--- config.mk ---
export PLATFORM = asap7
export DESIGN_NAME = multi_port_register_file
export DESIGN_NICKNAME = d
export VERILOG_FILES = /design/src/rtl/multi_port_register_file_pkg.sv /design/src/rtl/multi_port_register_file_clear_sequencer.sv /design/src/rtl/multi_port_register_file.sv
export SDC_FILE = /design/constraint.sdc
export NUM_CORES = 1
export LEC_CHECK = 0
export ABC_AREA = 1
export BUFFER_PORTS_ARGS = -buffer_cell BUFx3_ASAP7_75t_R
export CAP_MARGIN = 0
export CELL_PAD_IN_SITES_DETAIL_PLACEMENT = 1
export CELL_PAD_IN_SITES_GLOBAL_PLACEMENT = 1
export CORE_ASPECT_RATIO = 1.4
export CORE_UTILIZATION = 52
export CORNER = BC
export DETAILED_ROUTE_END_ITERATION = 16
export PLACE_DENSITY_LB_ADDON = 0.1
export SYNTH_ARGS = -nofsm -noshare
export SYNTH_HDL_FRONTEND = slang
export SYNTH_SLANG_ARGS = --single-unit
--- constraint.sdc ---
# times in ps, capacitances in fF
create_clock -name clk -period 360 [get_ports clk]
set_clock_uncertainty 20 [all_clocks]
set_input_delay 72 -clock clk [delete_from_list [all_inputs] [get_ports clk]]
set_output_delay 72 -clock clk [all_outputs]
set_load 5 [all_outputs]
--- src/rtl/multi_port_register_file_pkg.sv ---
// Shared definitions for the multi-port register file and its clear sequencer.
// Contents: clear-sequencer state encoding, depth helper, and default values
// for the BYPASS and ZERO_REG build options.
package rf_pkg;

    typedef enum logic {
        IDLE  = 1'b0,
        SWEEP = 1'b1
    } seq_state_e;

    localparam int DEFAULT_BYPASS   = 1;
    localparam int DEFAULT_ZERO_REG = 0;

    // Number of registers addressable with the given address width.
    function automatic int rf_depth(input int addr_width);
        return 1 << addr_width;
    endfunction

endpackage

--- src/rtl/multi_port_register_file_clear_sequencer.sv ---
// Clear sequencer: walks a counter over every register address after a
// clr_req pulse so the parent can zero one register per cycle.
// Ports:
//   clk, rst    - clock and synchronous active-high reset
//   clr_req     - single-cycle pulse that starts a sweep (ignored while sweeping)
//   busy        - high for the whole sweep (exactly DEPTH cycles)
//   sweep_en    - parent should clear register sweep_addr this cycle
//   sweep_addr  - register being cleared this cycle
module clear_sequencer
    import rf_pkg::*;
#(
    parameter int ADDRESS_WIDTH = 3
) (
    input  logic                     clk,
    input  logic                     rst,
    input  logic                     clr_req,
    output logic                     busy,
    output logic                     sweep_en,
    output logic [ADDRESS_WIDTH-1:0] sweep_addr
);

    seq_state_e               state_q, state_d;
    logic [ADDRESS_WIDTH-1:0] cnt_q, cnt_d;

    always_ff @(posedge clk) begin
        if (rst) begin
            state_q <= IDLE;
            cnt_q   <= '0;
        end else begin
            state_q <= state_d;
            cnt_q   <= cnt_d;
        end
    end

    always_comb begin
        state_d = state_q;
        cnt_d   = cnt_q;
        case (state_q)
            IDLE: begin
                if (clr_req) begin
                    state_d = SWEEP;
                    cnt_d   = '0;
                end
            end
            SWEEP: begin
                // The last address is cleared on the same edge that returns to IDLE.
                if (cnt_q == {ADDRESS_WIDTH{1'b1}}) begin
                    state_d = IDLE;
                    cnt_d   = '0;
                end else begin
                    cnt_d = cnt_q + ADDRESS_WIDTH'(1);
                end
            end
            default: begin
                state_d = IDLE;
                cnt_d   = '0;
            end
        endcase
    end

    assign busy       = (state_q == SWEEP);
    assign sweep_en   = busy;
    assign sweep_addr = cnt_q;

endmodule

--- src/rtl/multi_port_register_file.sv ---
// Multi-port register file: 2**ADDRESS_WIDTH registers of BUS_WIDTH bits with
// two combinational read ports, two write ports (port 1 wins on collision),
// per-register pending bits, optional write-to-read bypass, optional hardwired
// zero register and a multi-cycle clear sweep.
// Ports:
//   clk, rst                       - clock, synchronous active-high reset
//   addrA/addrB -> Data_A/Data_B   - read ports (combinational)
//   pend_A/pend_B                  - pending bit of the addressed register
//   wr0_*/wr1_*                    - write ports, port 1 has priority
//   rsv_en/rsv_addr                - mark a register as pending
//   clr_req -> busy                - start / track the clear sweep
module multi_port_register_file
    import rf_pkg::*;
#(
    parameter int ADDRESS_WIDTH = 3,
    parameter int BUS_WIDTH     = 8,
    parameter int BYPASS        = DEFAULT_BYPASS,
    parameter int ZERO_REG      = DEFAULT_ZERO_REG
) (
    input  logic                     clk,
    input  logic                     rst,
    input  logic [ADDRESS_WIDTH-1:0] addrA,
    input  logic [ADDRESS_WIDTH-1:0] addrB,
    output logic [BUS_WIDTH-1:0]     Data_A,
    output logic [BUS_WIDTH-1:0]     Data_B,
    output logic                     pend_A,
    output logic                     pend_B,
    input  logic                     wr0_en,
    input  logic [ADDRESS_WIDTH-1:0] wr0_addr,
    input  logic [BUS_WIDTH-1:0]     wr0_data,
    input  logic                     wr1_en,
    input  logic [ADDRESS_WIDTH-1:0] wr1_addr,
    input  logic [BUS_WIDTH-1:0]     wr1_data,
    input  logic                     rsv_en,
    input  logic [ADDRESS_WIDTH-1:0] rsv_addr,
    input  logic                     clr_req,
    output logic                     busy
);

    localparam int DEPTH = rf_depth(ADDRESS_WIDTH);

    logic [BUS_WIDTH-1:0]     mem_q [DEPTH];
    logic [BUS_WIDTH-1:0]     mem_d [DEPTH];
    logic [DEPTH-1:0]         pend_q, pend_d;
    logic                     sweep_en;
    logic [ADDRESS_WIDTH-1:0] sweep_addr;
    logic                     wr0_ok, wr1_ok, rsv_ok;

    clear_sequencer #(
        .ADDRESS_WIDTH(ADDRESS_WIDTH)
    ) u_seq (
        .clk       (clk),
        .rst       (rst),
        .clr_req   (clr_req),
        .busy      (busy),
        .sweep_en  (sweep_en),
        .sweep_addr(sweep_addr)
    );

    // Accepted operations: blocked during a sweep, and register 0 is immutable
    // when it is hardwired to zero.
    assign wr0_ok = wr0_en && !busy && !((ZERO_REG != 0) && (wr0_addr == '0));
    assign wr1_ok = wr1_en && !busy && !((ZERO_REG != 0) && (wr1_addr == '0));
    assign rsv_ok = rsv_en && !busy && !((ZERO_REG != 0) && (rsv_addr == '0));

    always_comb begin
        mem_d  = mem_q;
        pend_d = pend_q;
        if (sweep_en) begin
            mem_d[sweep_addr]  = '0;
            pend_d[sweep_addr] = 1'b0;
        end else begin
            // Port 1 is applied last so it overrides port 0 on the same address.
            if (wr0_ok) begin
                mem_d[wr0_addr]  = wr0_data;
                pend_d[wr0_addr] = 1'b0;
            end
            if (wr1_ok) begin
                mem_d[wr1_addr]  = wr1_data;
                pend_d[wr1_addr] = 1'b0;
            end
            // Reserve is applied after the write clears so it wins a collision.
            if (rsv_ok) begin
                pend_d[rsv_addr] = 1'b1;
            end
        end
    end

    always_ff @(posedge clk) begin
        if (rst) begin
            for (int i = 0; i < DEPTH; i++) begin
                mem_q[i] <= '0;
            end
            pend_q <= '0;
        end else begin
            mem_q  <= mem_d;
            pend_q <= pend_d;
        end
    end

    logic [ADDRESS_WIDTH-1:0] rd_addr [2];
    assign rd_addr[0] = addrA;
    assign rd_addr[1] = addrB;

    genvar gi;
    generate
        for (gi = 0; gi < 2; gi++) begin : g_rd
            logic [BUS_WIDTH-1:0] data;
            logic                 pend;
            logic                 zero_hit;

            assign zero_hit = (ZERO_REG != 0) && (rd_addr[gi] == '0);

            // wrN_ok is already false while busy, so bypass is off during a sweep.
            always_comb begin
                data = zero_hit ? '0 : mem_q[rd_addr[gi]];
                pend = pend_q[rd_addr[gi]];
                if (BYPASS != 0) begin
                    if (wr1_ok && (wr1_addr == rd_addr[gi])) begin
                        data = wr1_data;
                        pend = 1'b0;
                    end else if (wr0_ok && (wr0_addr == rd_addr[gi])) begin
                        data = wr0_data;
                        pend = 1'b0;
                    end
                end
            end
        end
    endgenerate

    assign Data_A = g_rd[0].data;
    assign Data_B = g_rd[1].data;
    assign pend_A = g_rd[0].pend;
    assign pend_B = g_rd[1].pend;

endmodule

==> results.md, run 1 <==
- Seq pwr share: 0.357
- Worst-path cell with the longest stage delay: DFFHQNx2
- Worst Setup Start Kind: flop
- Critical Path RT: 268 ps
- FFs w/ async S/R, synth: 0
- Pwr dens: 7871 nW/um^2
- RSZ-0062 raised after global routing: no
- Setup crit end kind: output pin
- H-tree lvl count: 3
- CP arrival: 253 ps
- Largest net degree at the start of global routing: 47
- TNS Setup: 0 ps
- Post-synth net total: 1072
- FF/Latch Area: 22.18 um^2
- WL/cell: 2.782 um
- Crit path from: u_seq.busy$_SDFF_PP0_
- Worst-skew pair later-pin latency: 51 ps
- Final WL: 3305 um
- Clock Power Share: 0.321
- Fillers: 1679
- Initial Utilization: 0.5320
- GPL Wtd Cong: 0.5973
- WS Path Type: flop to output pin
- Clock Path Buffers: 2
- Drt initial violations: 210
- Final HPWL DP: 2429 um
- Worst R2R Path Depth: 7
- Ys Warns: 1
- Antenna viol nets, final: 0
- Highest Clock Rate: 2900 MHz
- Port bufs: 55
- Yosys cell types: 31
- FF+latch count, synth: 76
- R2R Path End: mem_q[35]$_SDFF_PP0_
- MaxCap Viol Count: 0
- Pint: 0.6011 mW
- Mapped Cells: 1035
- Max Transition Viols Final: 0
- Synth Area per Inst: 0.1081 um^2
- GR Util M2: 0.3098
- Top cell by count, worst path: NAND2x2
- Crit-path cells: NAND2x2 > NOR2x2 > NAND2x1 > NAND2x1 > NAND2x2 > NAND2x2 > NOR2x1 > NOR2x1 > BUFx3
- Most Crowded Layer GR: M3
- Gr ovfl total: 0
- Crit path time final: 344.8 ps
- Worst setup path endpoint: Data_B[4]
- DRC: 0
- Slew HR: 0.4613
- Die Footprint: 278.7 um^2
- Die Y: 19.36 um
- Root Driver: BUFx4
- IO Count: 56
- Status: complete, no violations
- CP Max Fanout: 6
- CP Depth: 9
- Core Rows: 63
- Syn-to-layout area delta: 7.310%
- Final hold viol count: 0
- Vias per cell: 7.758
- TritonCTS Buffers: 9
- P_sw: 0.3440 mW
- Clk sinks: 76
- Worst path top cell family by delay: simple AND/OR/NAND/NOR gates
- Period utilization: 0.9579
- DIE WIDTH: 14.40 um
- Clock transition at path regs: 20 ps
- Worst-Margin Slew: 172.4 ps
- N_diodes: 0
- Via Count: 9217
- Final Setup Violations: 0
- GRT Total Usage: 0.1473
- Area share of the largest cell type after synthesis: 0.1980
- CP bufs+invs: 1
- Grt M4 use: 0.02596
- R2R setup slack: 67 ps
- Mapped cell area: 111.9 um^2
- Vias in the first global route: 8638
- Worst hold path type: input pin to flop
- CORE AREA: 210.3 um^2
- Launch point of the worst reg-to-reg path: u_seq.busy$_SDFF_PP0_
- Routing usage on M3: 0.3363
- Sw Ratio: 0.3640
- Initial DRT Pass Iterations: 4
- First-pass GRT wire length: 4963 um
- Slowest stage delay, CP: 56 ps
- Area of the multi-input gates: 78.83 um^2
- Worst vdd ir: 3.101 mV
- Gate power share: 0.321
- Synth area leader: DFFHQNx1
- Synth Flop Type: DFFHQNx1
- Final nets: 1094
- Pwr Total: 0.9452 mW
- Share of cells above drive strength 1: 0.1968
- Sequential area share after synthesis: 0.1980
- Synth area leaders: DFFHQNx1, AOI21x1, NAND2x1, AND3x1, AO21x1
- CTS tree: done
- P_leak: 78.94 nW
==> layer usage <==
metal	wire, um	up-vias
M2	1133	5189
M6	0	0
M1	-	3440
M5	94	0
M4	271	66
M7	0	-
M3	1805	522
==> final cells by class <==
class	count	share of cell area
flip-flops and latches	76	0.1847
multi-input cells	766	0.6565
clock inverters	2	0.001578
well taps	126	0.03060
inverters	123	0.04638
clock buffers	14	0.01882
repair buffers	81	0.06144
==> power groups by stage <==
stage                     Combinational [mW]  Clock, mW  Sequential, mW
after floorplan                        0.239          0           0.349
after global placement                 0.296          0           0.351
after detailed placement               0.298          0           0.351
after CTS                              0.301      0.304           0.338
after global routing                   0.313      0.314           0.338
final                                  0.303      0.304           0.338
==> per-stage QoR <==
| stage | setup slack, ps | instances | util | area (um^2) | hold WS [ps] |
|---|---|---|---|---|---|
| 2_1_floorplan | 53.17 | 1035 | - | 111.9 | 25.66 |
| 3_3_place_gp | 29.68 | 1164 | 0.5558 | 116.9 | 26.34 |
| 3_5_place_dp | 26.91 | 1164 | 0.5558 | 116.9 | 27.58 |
| 4_1_cts | 5.561 | 1184 | 0.5692 | 119.7 | 21.43 |
| 5_1_grt | 1.921 | 1188 | 0.5709 | 120.1 | 20.97 |
| 6_report | 15.17 | 1188 | 0.5709 | 120.1 | 22.49 |
==> flip-flops by register name (all words and copies together) (netlist names) <==
register	flops
u_seq.sweep_addr	3
pend_q	8
u_seq.busy	1
mem_q	64
==> worst register-to-register path, delay by kind of cell, from the launching register on <==
kind,cells,stage delay [ps]
AOI/OAI and AO/OA,3,116
DFF,1,56
buffers and inverters,1,25
and+or+nand+nor,3,63
==> synth_stat cells, types with 5 or more instances <==
cell type and count:
NAND2x2 6, DFFHQNx1 76, INVx1 114, XNOR2x2 5, NAND2x1 151, NAND3x1 14, INVx2 7, OAI21x1 52
AND3x1 93, AOI211x1 14, NOR3x1 7, AO21x1 76, AOI21x1 175, NOR2x1 68, NOR2x2 13, AND2x2 66
BUFx2 62, OR4x1 9, BUFx3 5
==> worst min path at each step <==
stage | start | endpoint | slack (ps) | cells after the start
after global placement | mem_q[15]$_SDFF_PP0_ | mem_q[15]$_SDFF_PP0_ | 26 | 2
after floorplan | mem_q[15]$_SDFF_PP0_ | mem_q[15]$_SDFF_PP0_ | 26 | 2
after global routing | rsv_addr[0] | pend_q[3]$_SDFF_PP0_ | 21 | 3
final | rsv_addr[0] | pend_q[3]$_SDFF_PP0_ | 22 | 3
after detailed placement | mem_q[15]$_SDFF_PP0_ | mem_q[15]$_SDFF_PP0_ | 28 | 2
after CTS | rsv_addr[0] | pend_q[3]$_SDFF_PP0_ | 21 | 3
==> kinds of logic after synthesis <==
logic type      synth area share
compound gates            0.3236
xor+xnor                 0.01446
buf+inv                  0.09746
flops                     0.1980
simple gates              0.3664
==> timing repair <==
item,CTS,global route
setup endpoints to repair,6,5
setup buffers,4,4
pin swaps,1,1
hold buffers,0,0
gates resized for setup,1,0
==> placed cells by master, fill, tap and decap left out, drive strengths merged <==
master  netlist  routed
XNOR2         6       6
OAI21        52      52
DFFHQN       76      76
NOR2         81      81
NAND3        15      15
AND2         67      67
OA21          4       4
INV         123     125
OR5           3       3
AND3         93      93
AOI21       175     175
NAND2       157     157
OR4           9       9
XOR2          4       4
AO21         76      76
BUF          70      95
OR3           1       1
OA211         2       2
AOI211       14      14
NOR3          7       7
Note: power is estimated with default switching activity, not from simulation.
==> run 2: changes to the inputs <==
CORE_UTILIZATION = 53   (was 52)
SYNTH_HIERARCHICAL = 1   (was unset)
SYNTH_MINIMUM_KEEP_SIZE = 0   (was unset)
==> run 2 against run 1 <==
  * Hold slack got worse by 4.0 ps
  * Critical endpoint is now Data_B[0]
  * Highest routed layer is now M7
  * Largest power group unchanged
  * Non-clock buffer count is 18 higher
  * Sequential share of layout area fell by 2.0 points
  * Combinational power increased by 7.3%
  * Synthesized cell count is 9.2% higher
  * Largest cell class unchanged
  * Sequential power hardly changed
  * Register-to-register slack gained 2 ps
  * Count of clock-buffer cells in the layout is the same
==> results.md, run 2 <==
- Pint: 0.5525 mW (-8.1%)
- Via Count: 9670 (+4.9%)
- Max FFs per register: 64 (unchanged)
- Synth area leader: DFFHQNx1
- Largest Register: mem_q
- Worst hold path type: input pin to flop
- Worst Setup Start Kind: flop
- WL/cell: 2.809 um (+0.99%)
- Worst-skew pair later-pin latency: 50 ps (about the same)
- Initial DRT Pass Iterations: 4 (unchanged)
- IO Count: 56 (unchanged)
- Post-synthesis simple-gate area fraction: 0.4463 (+0.07989)
- Post-route insts no fill: 1286 (+8.2%)
- FF+latch count, synth: 76 (unchanged)
- Mapped Cells: 1130 (+9.2%)
- Vias per cell: 7.519 (-3.1%)
- Compound-Gate Fraction of Synth Area: 0.2568 (-0.06686)
- Max Transition Viols Final: 0 (unchanged)
- Cells after DPL: 1260 (+8.2%)
- GPL Wtd Cong: 0.5997 (+0.40%)
- M4 Wirelength: 321 um (+18%)
- Clock Path Buffers: 2 (unchanged)
- CP arrival: 259 ps (+6 ps)
- Seq pwr share: 0.371 (+0.014)
- Setup crit end kind: output pin
- Die Footprint: 308.1 um^2 (+11%)
- Fillers: 1890 (+13%)
- Core Rows: 67 (+6.3%)
- TritonCTS Buffers: 9 (unchanged)
- MaxCap Viol Count: 0 (unchanged)
- Ys Warns: 33 (+32)
- GRT Total Usage: 0.1458 (-0.001541)
- N_diodes: 0 (unchanged)
- R2R setup slack: 69 ps (+2 ps)
- Pwr dens: 6701 nW/um^2 (-15%)
- CORE AREA: 236.4 um^2 (+12%)
- Mapped cell area: 127.8 um^2 (+14%)
- Share of cells above drive strength 1: 0.2083 (+0.01153)
- Slowest stage delay, CP: 55 ps (-2 ps)
- Synth Area per Inst: 0.1131 um^2 (+4.6%)
- Slew HR: 0.5738 (+0.1125)
- Final nets: 1184 (+8.2%)
- Main combinational cell family by area after synthesis: simple AND/OR/NAND/NOR gates
- Most frequent cells in the layout: NAND2x1, NOR2x1, OAI21x1
- Antenna viol nets, final: 0 (unchanged)
- Root Driver: BUFx4
- TNS Setup: 0 ps (unchanged)
- Crit-path cells: INVx8 > INVx6 > NAND2x2 > BUFx4f > NOR2x2 > BUFx6f > NOR2x1 > NOR2x1 > NAND2x1 > BUFx3
- Final HPWL DP: 2768 um (+14%)
- Most common cell after layout, fill and taps aside: NAND2x1
- Port bufs: 55 (unchanged)
- Yosys cell types: 34 (+9.7%)
- Final Setup Violations: 0 (unchanged)
- Final WL: 3613 um (+9.3%)
- Hold Crit Depth: 3 (unchanged)
- Sw Ratio: 0.3892 (+0.02525)
- Worst R2R Path Depth: 6 (-1)
- Die Y: 20.37 um (+5.3%)
- WS Path Type: flop to output pin
- Synth area leaders: DFFHQNx1, NAND3x1, OAI21x1, NAND2x1, AOI21x1
- Drt initial violations: 149 (-29%)
- Largest net degree at the start of global routing: 33 (-30%)
- Vias in the first global route: 8971 (+3.9%)
- Post-synth top cells: NAND2x1, NOR2x1, OAI21x1
- Status: complete, no violations
- Pwr Total: 0.9047 mW (-4.3%)
- Area share of the largest cell type after synthesis: 0.1734 (-0.02465)
- P_sw: 0.3521 mW (+2.4%)
- Adder-cell share of the synthesized area: 0 (unchanged)
- Final hold viol count: 0 (unchanged)
- CTS tree: done
- Xor-xnor portion of the synthesized cell area: 0.01266 (-0.001800)
- Syn-to-layout area delta: 5.636%
- Crit path time final: 350.9 ps (+6.042 ps)
- Worst-Margin Slew: 136.4 ps (-36.00 ps)
- DRC: 0 (unchanged)
- DIE WIDTH: 15.12 um (+5.0%)
- Final core utilization: 0.5711 (about the same)
- Clock Power Share: 0.270 (-0.051)
- M2 WL: 1284 um (+13%)
- Period utilization: 0.9746 (+0.01678)
- First-pass GRT wire length: 5343 um (+7.7%)
- Hold_ws: 18.50 ps (-3.993 ps)
- Clk sinks: 76 (unchanged)
- Synth Flop Type: DFFHQNx1
- Critical Path RT: 268 ps (about the same)
- Count leader, synth: NAND2x1
- Gr ovfl total: 0 (unchanged)
- WL M3: 1920 um (+6.4%)
- Worst-path cell with the longest stage delay: DFFHQNx2
- # hold bufs at CTS: 0 (unchanged)
- Clock transition at path regs: 20 ps (about the same)
- P_leak: 88.38 nW (+12%)
- FFs w/ async S/R, synth: 0 (unchanged)
- Sequential area share after synthesis: 0.1734 (-0.02465)
- Highest Clock Rate: 2850 MHz (-1.7%)
- Top cell by count, worst path: NOR2x1
- Gate power share: 0.359 (+0.038)
- Worst vdd ir: 2.314 mV (-25%)
- H-tree lvl count: 3 (unchanged)
- Initial Utilization: 0.5406 (+0.008658)
- Post-synth net total: 1167 (+8.9%)
- CP Max Fanout: 7 (+1)
run 2: cell types whose count changed after synthesis, sizes merged, moves of 14 or more:
cell	change
AND3	-89
NOR2	+75
NAND3	+94
AOI211	-14
OAI21	+78
AO21	-24
AOI21	-69
BUF	+23
run 2: what timing repair did:
| item | 4_1_cts | 5_1_grt |
|---|---|---|
| endpoints found under the setup margin | 16 | 17 |
| gates resized for setup | 5 | 2 |
| hold endpoints to repair | 0 | 0 |
| pin swaps | 5 | 3 |
| setup buffers | 4 | 6 |
run 2: metal layers:
metal | vias up | part of all wire | track usage
M7 | - | 0.0017 | 0
M6 | 3 | 0 | 0
M5 | 5 | 0.022 | 0.03000
M4 | 73 | 0.089 | 0.02480
M3 | 483 | 0.53 | 0.3199
M2 | 5456 | 0.36 | 0.3247
M1 | 3650 | - | -
run 2: cells by family (layout without fill, tap and decap cells):
| logic type | Yosys count | in the layout |
|---|---|---|
| AO/OA/AOI/OAI | 294 | 294 |
| buffers and inverters | 224 | 246 |
| flip-flops | 76 | 76 |
| XOR/XNOR | 10 | 10 |
| AND/OR/NAND/NOR | 526 | 526 |
run 2: critical path, delay by kind of cell (launching register included):
| kind | cells | cell delay (ps) |
|---|---|---|
| flops | 1 | 55 |
| buf+inv | 5 | 80 |
| simple gates | 5 | 65 |
run 2: path summary, 6_finish.rpt:
check,endpoint,start
setup / recovery,Data_B[0],u_seq/busy$_SDFF_PP0_
hold / removal,u_seq/sweep_addr[0]$_SDFFE_PP0P_,clr_req
setup reg to reg,mem_q[1]$_SDFF_PP0_,u_seq/busy$_SDFF_PP0_
hold reg to reg,pend_q[0]$_SDFF_PP0_,pend_q[0]$_SDFF_PP0_
run 2: metrics by stage:
stage	setup slack, ps	area (um^2)
6_report	9.132	135.0
3_5_place_dp	25.86	132.0
3_3_place_gp	26.54	132.0
5_1_grt	-0.07827	135.0
2_1_floorplan	48.84	127.8
4_1_cts	0.7689	134.4
run 2: power groups by stage:
stage               clock, mW  sequential, mW  combinational (mW)
finish                  0.244           0.335               0.325
detailed placement          0           0.348               0.319
global route            0.252           0.336               0.336
floorplan                   0           0.346               0.266
CTS                     0.244           0.336               0.322
global placement            0           0.348               0.317
run 2: area by class of cell:
cell class              count  area [um^2]  share of cell area
well taps                 134        3.907             0.02894
clock buffers              14        1.691             0.01253
clock inverters             2       0.1750            0.001296
inverters                 131        6.255             0.04633
multi-input cells         830        91.65              0.6788
flip-flops and latches     76        22.18              0.1643
repair buffers             99        9.156             0.06782
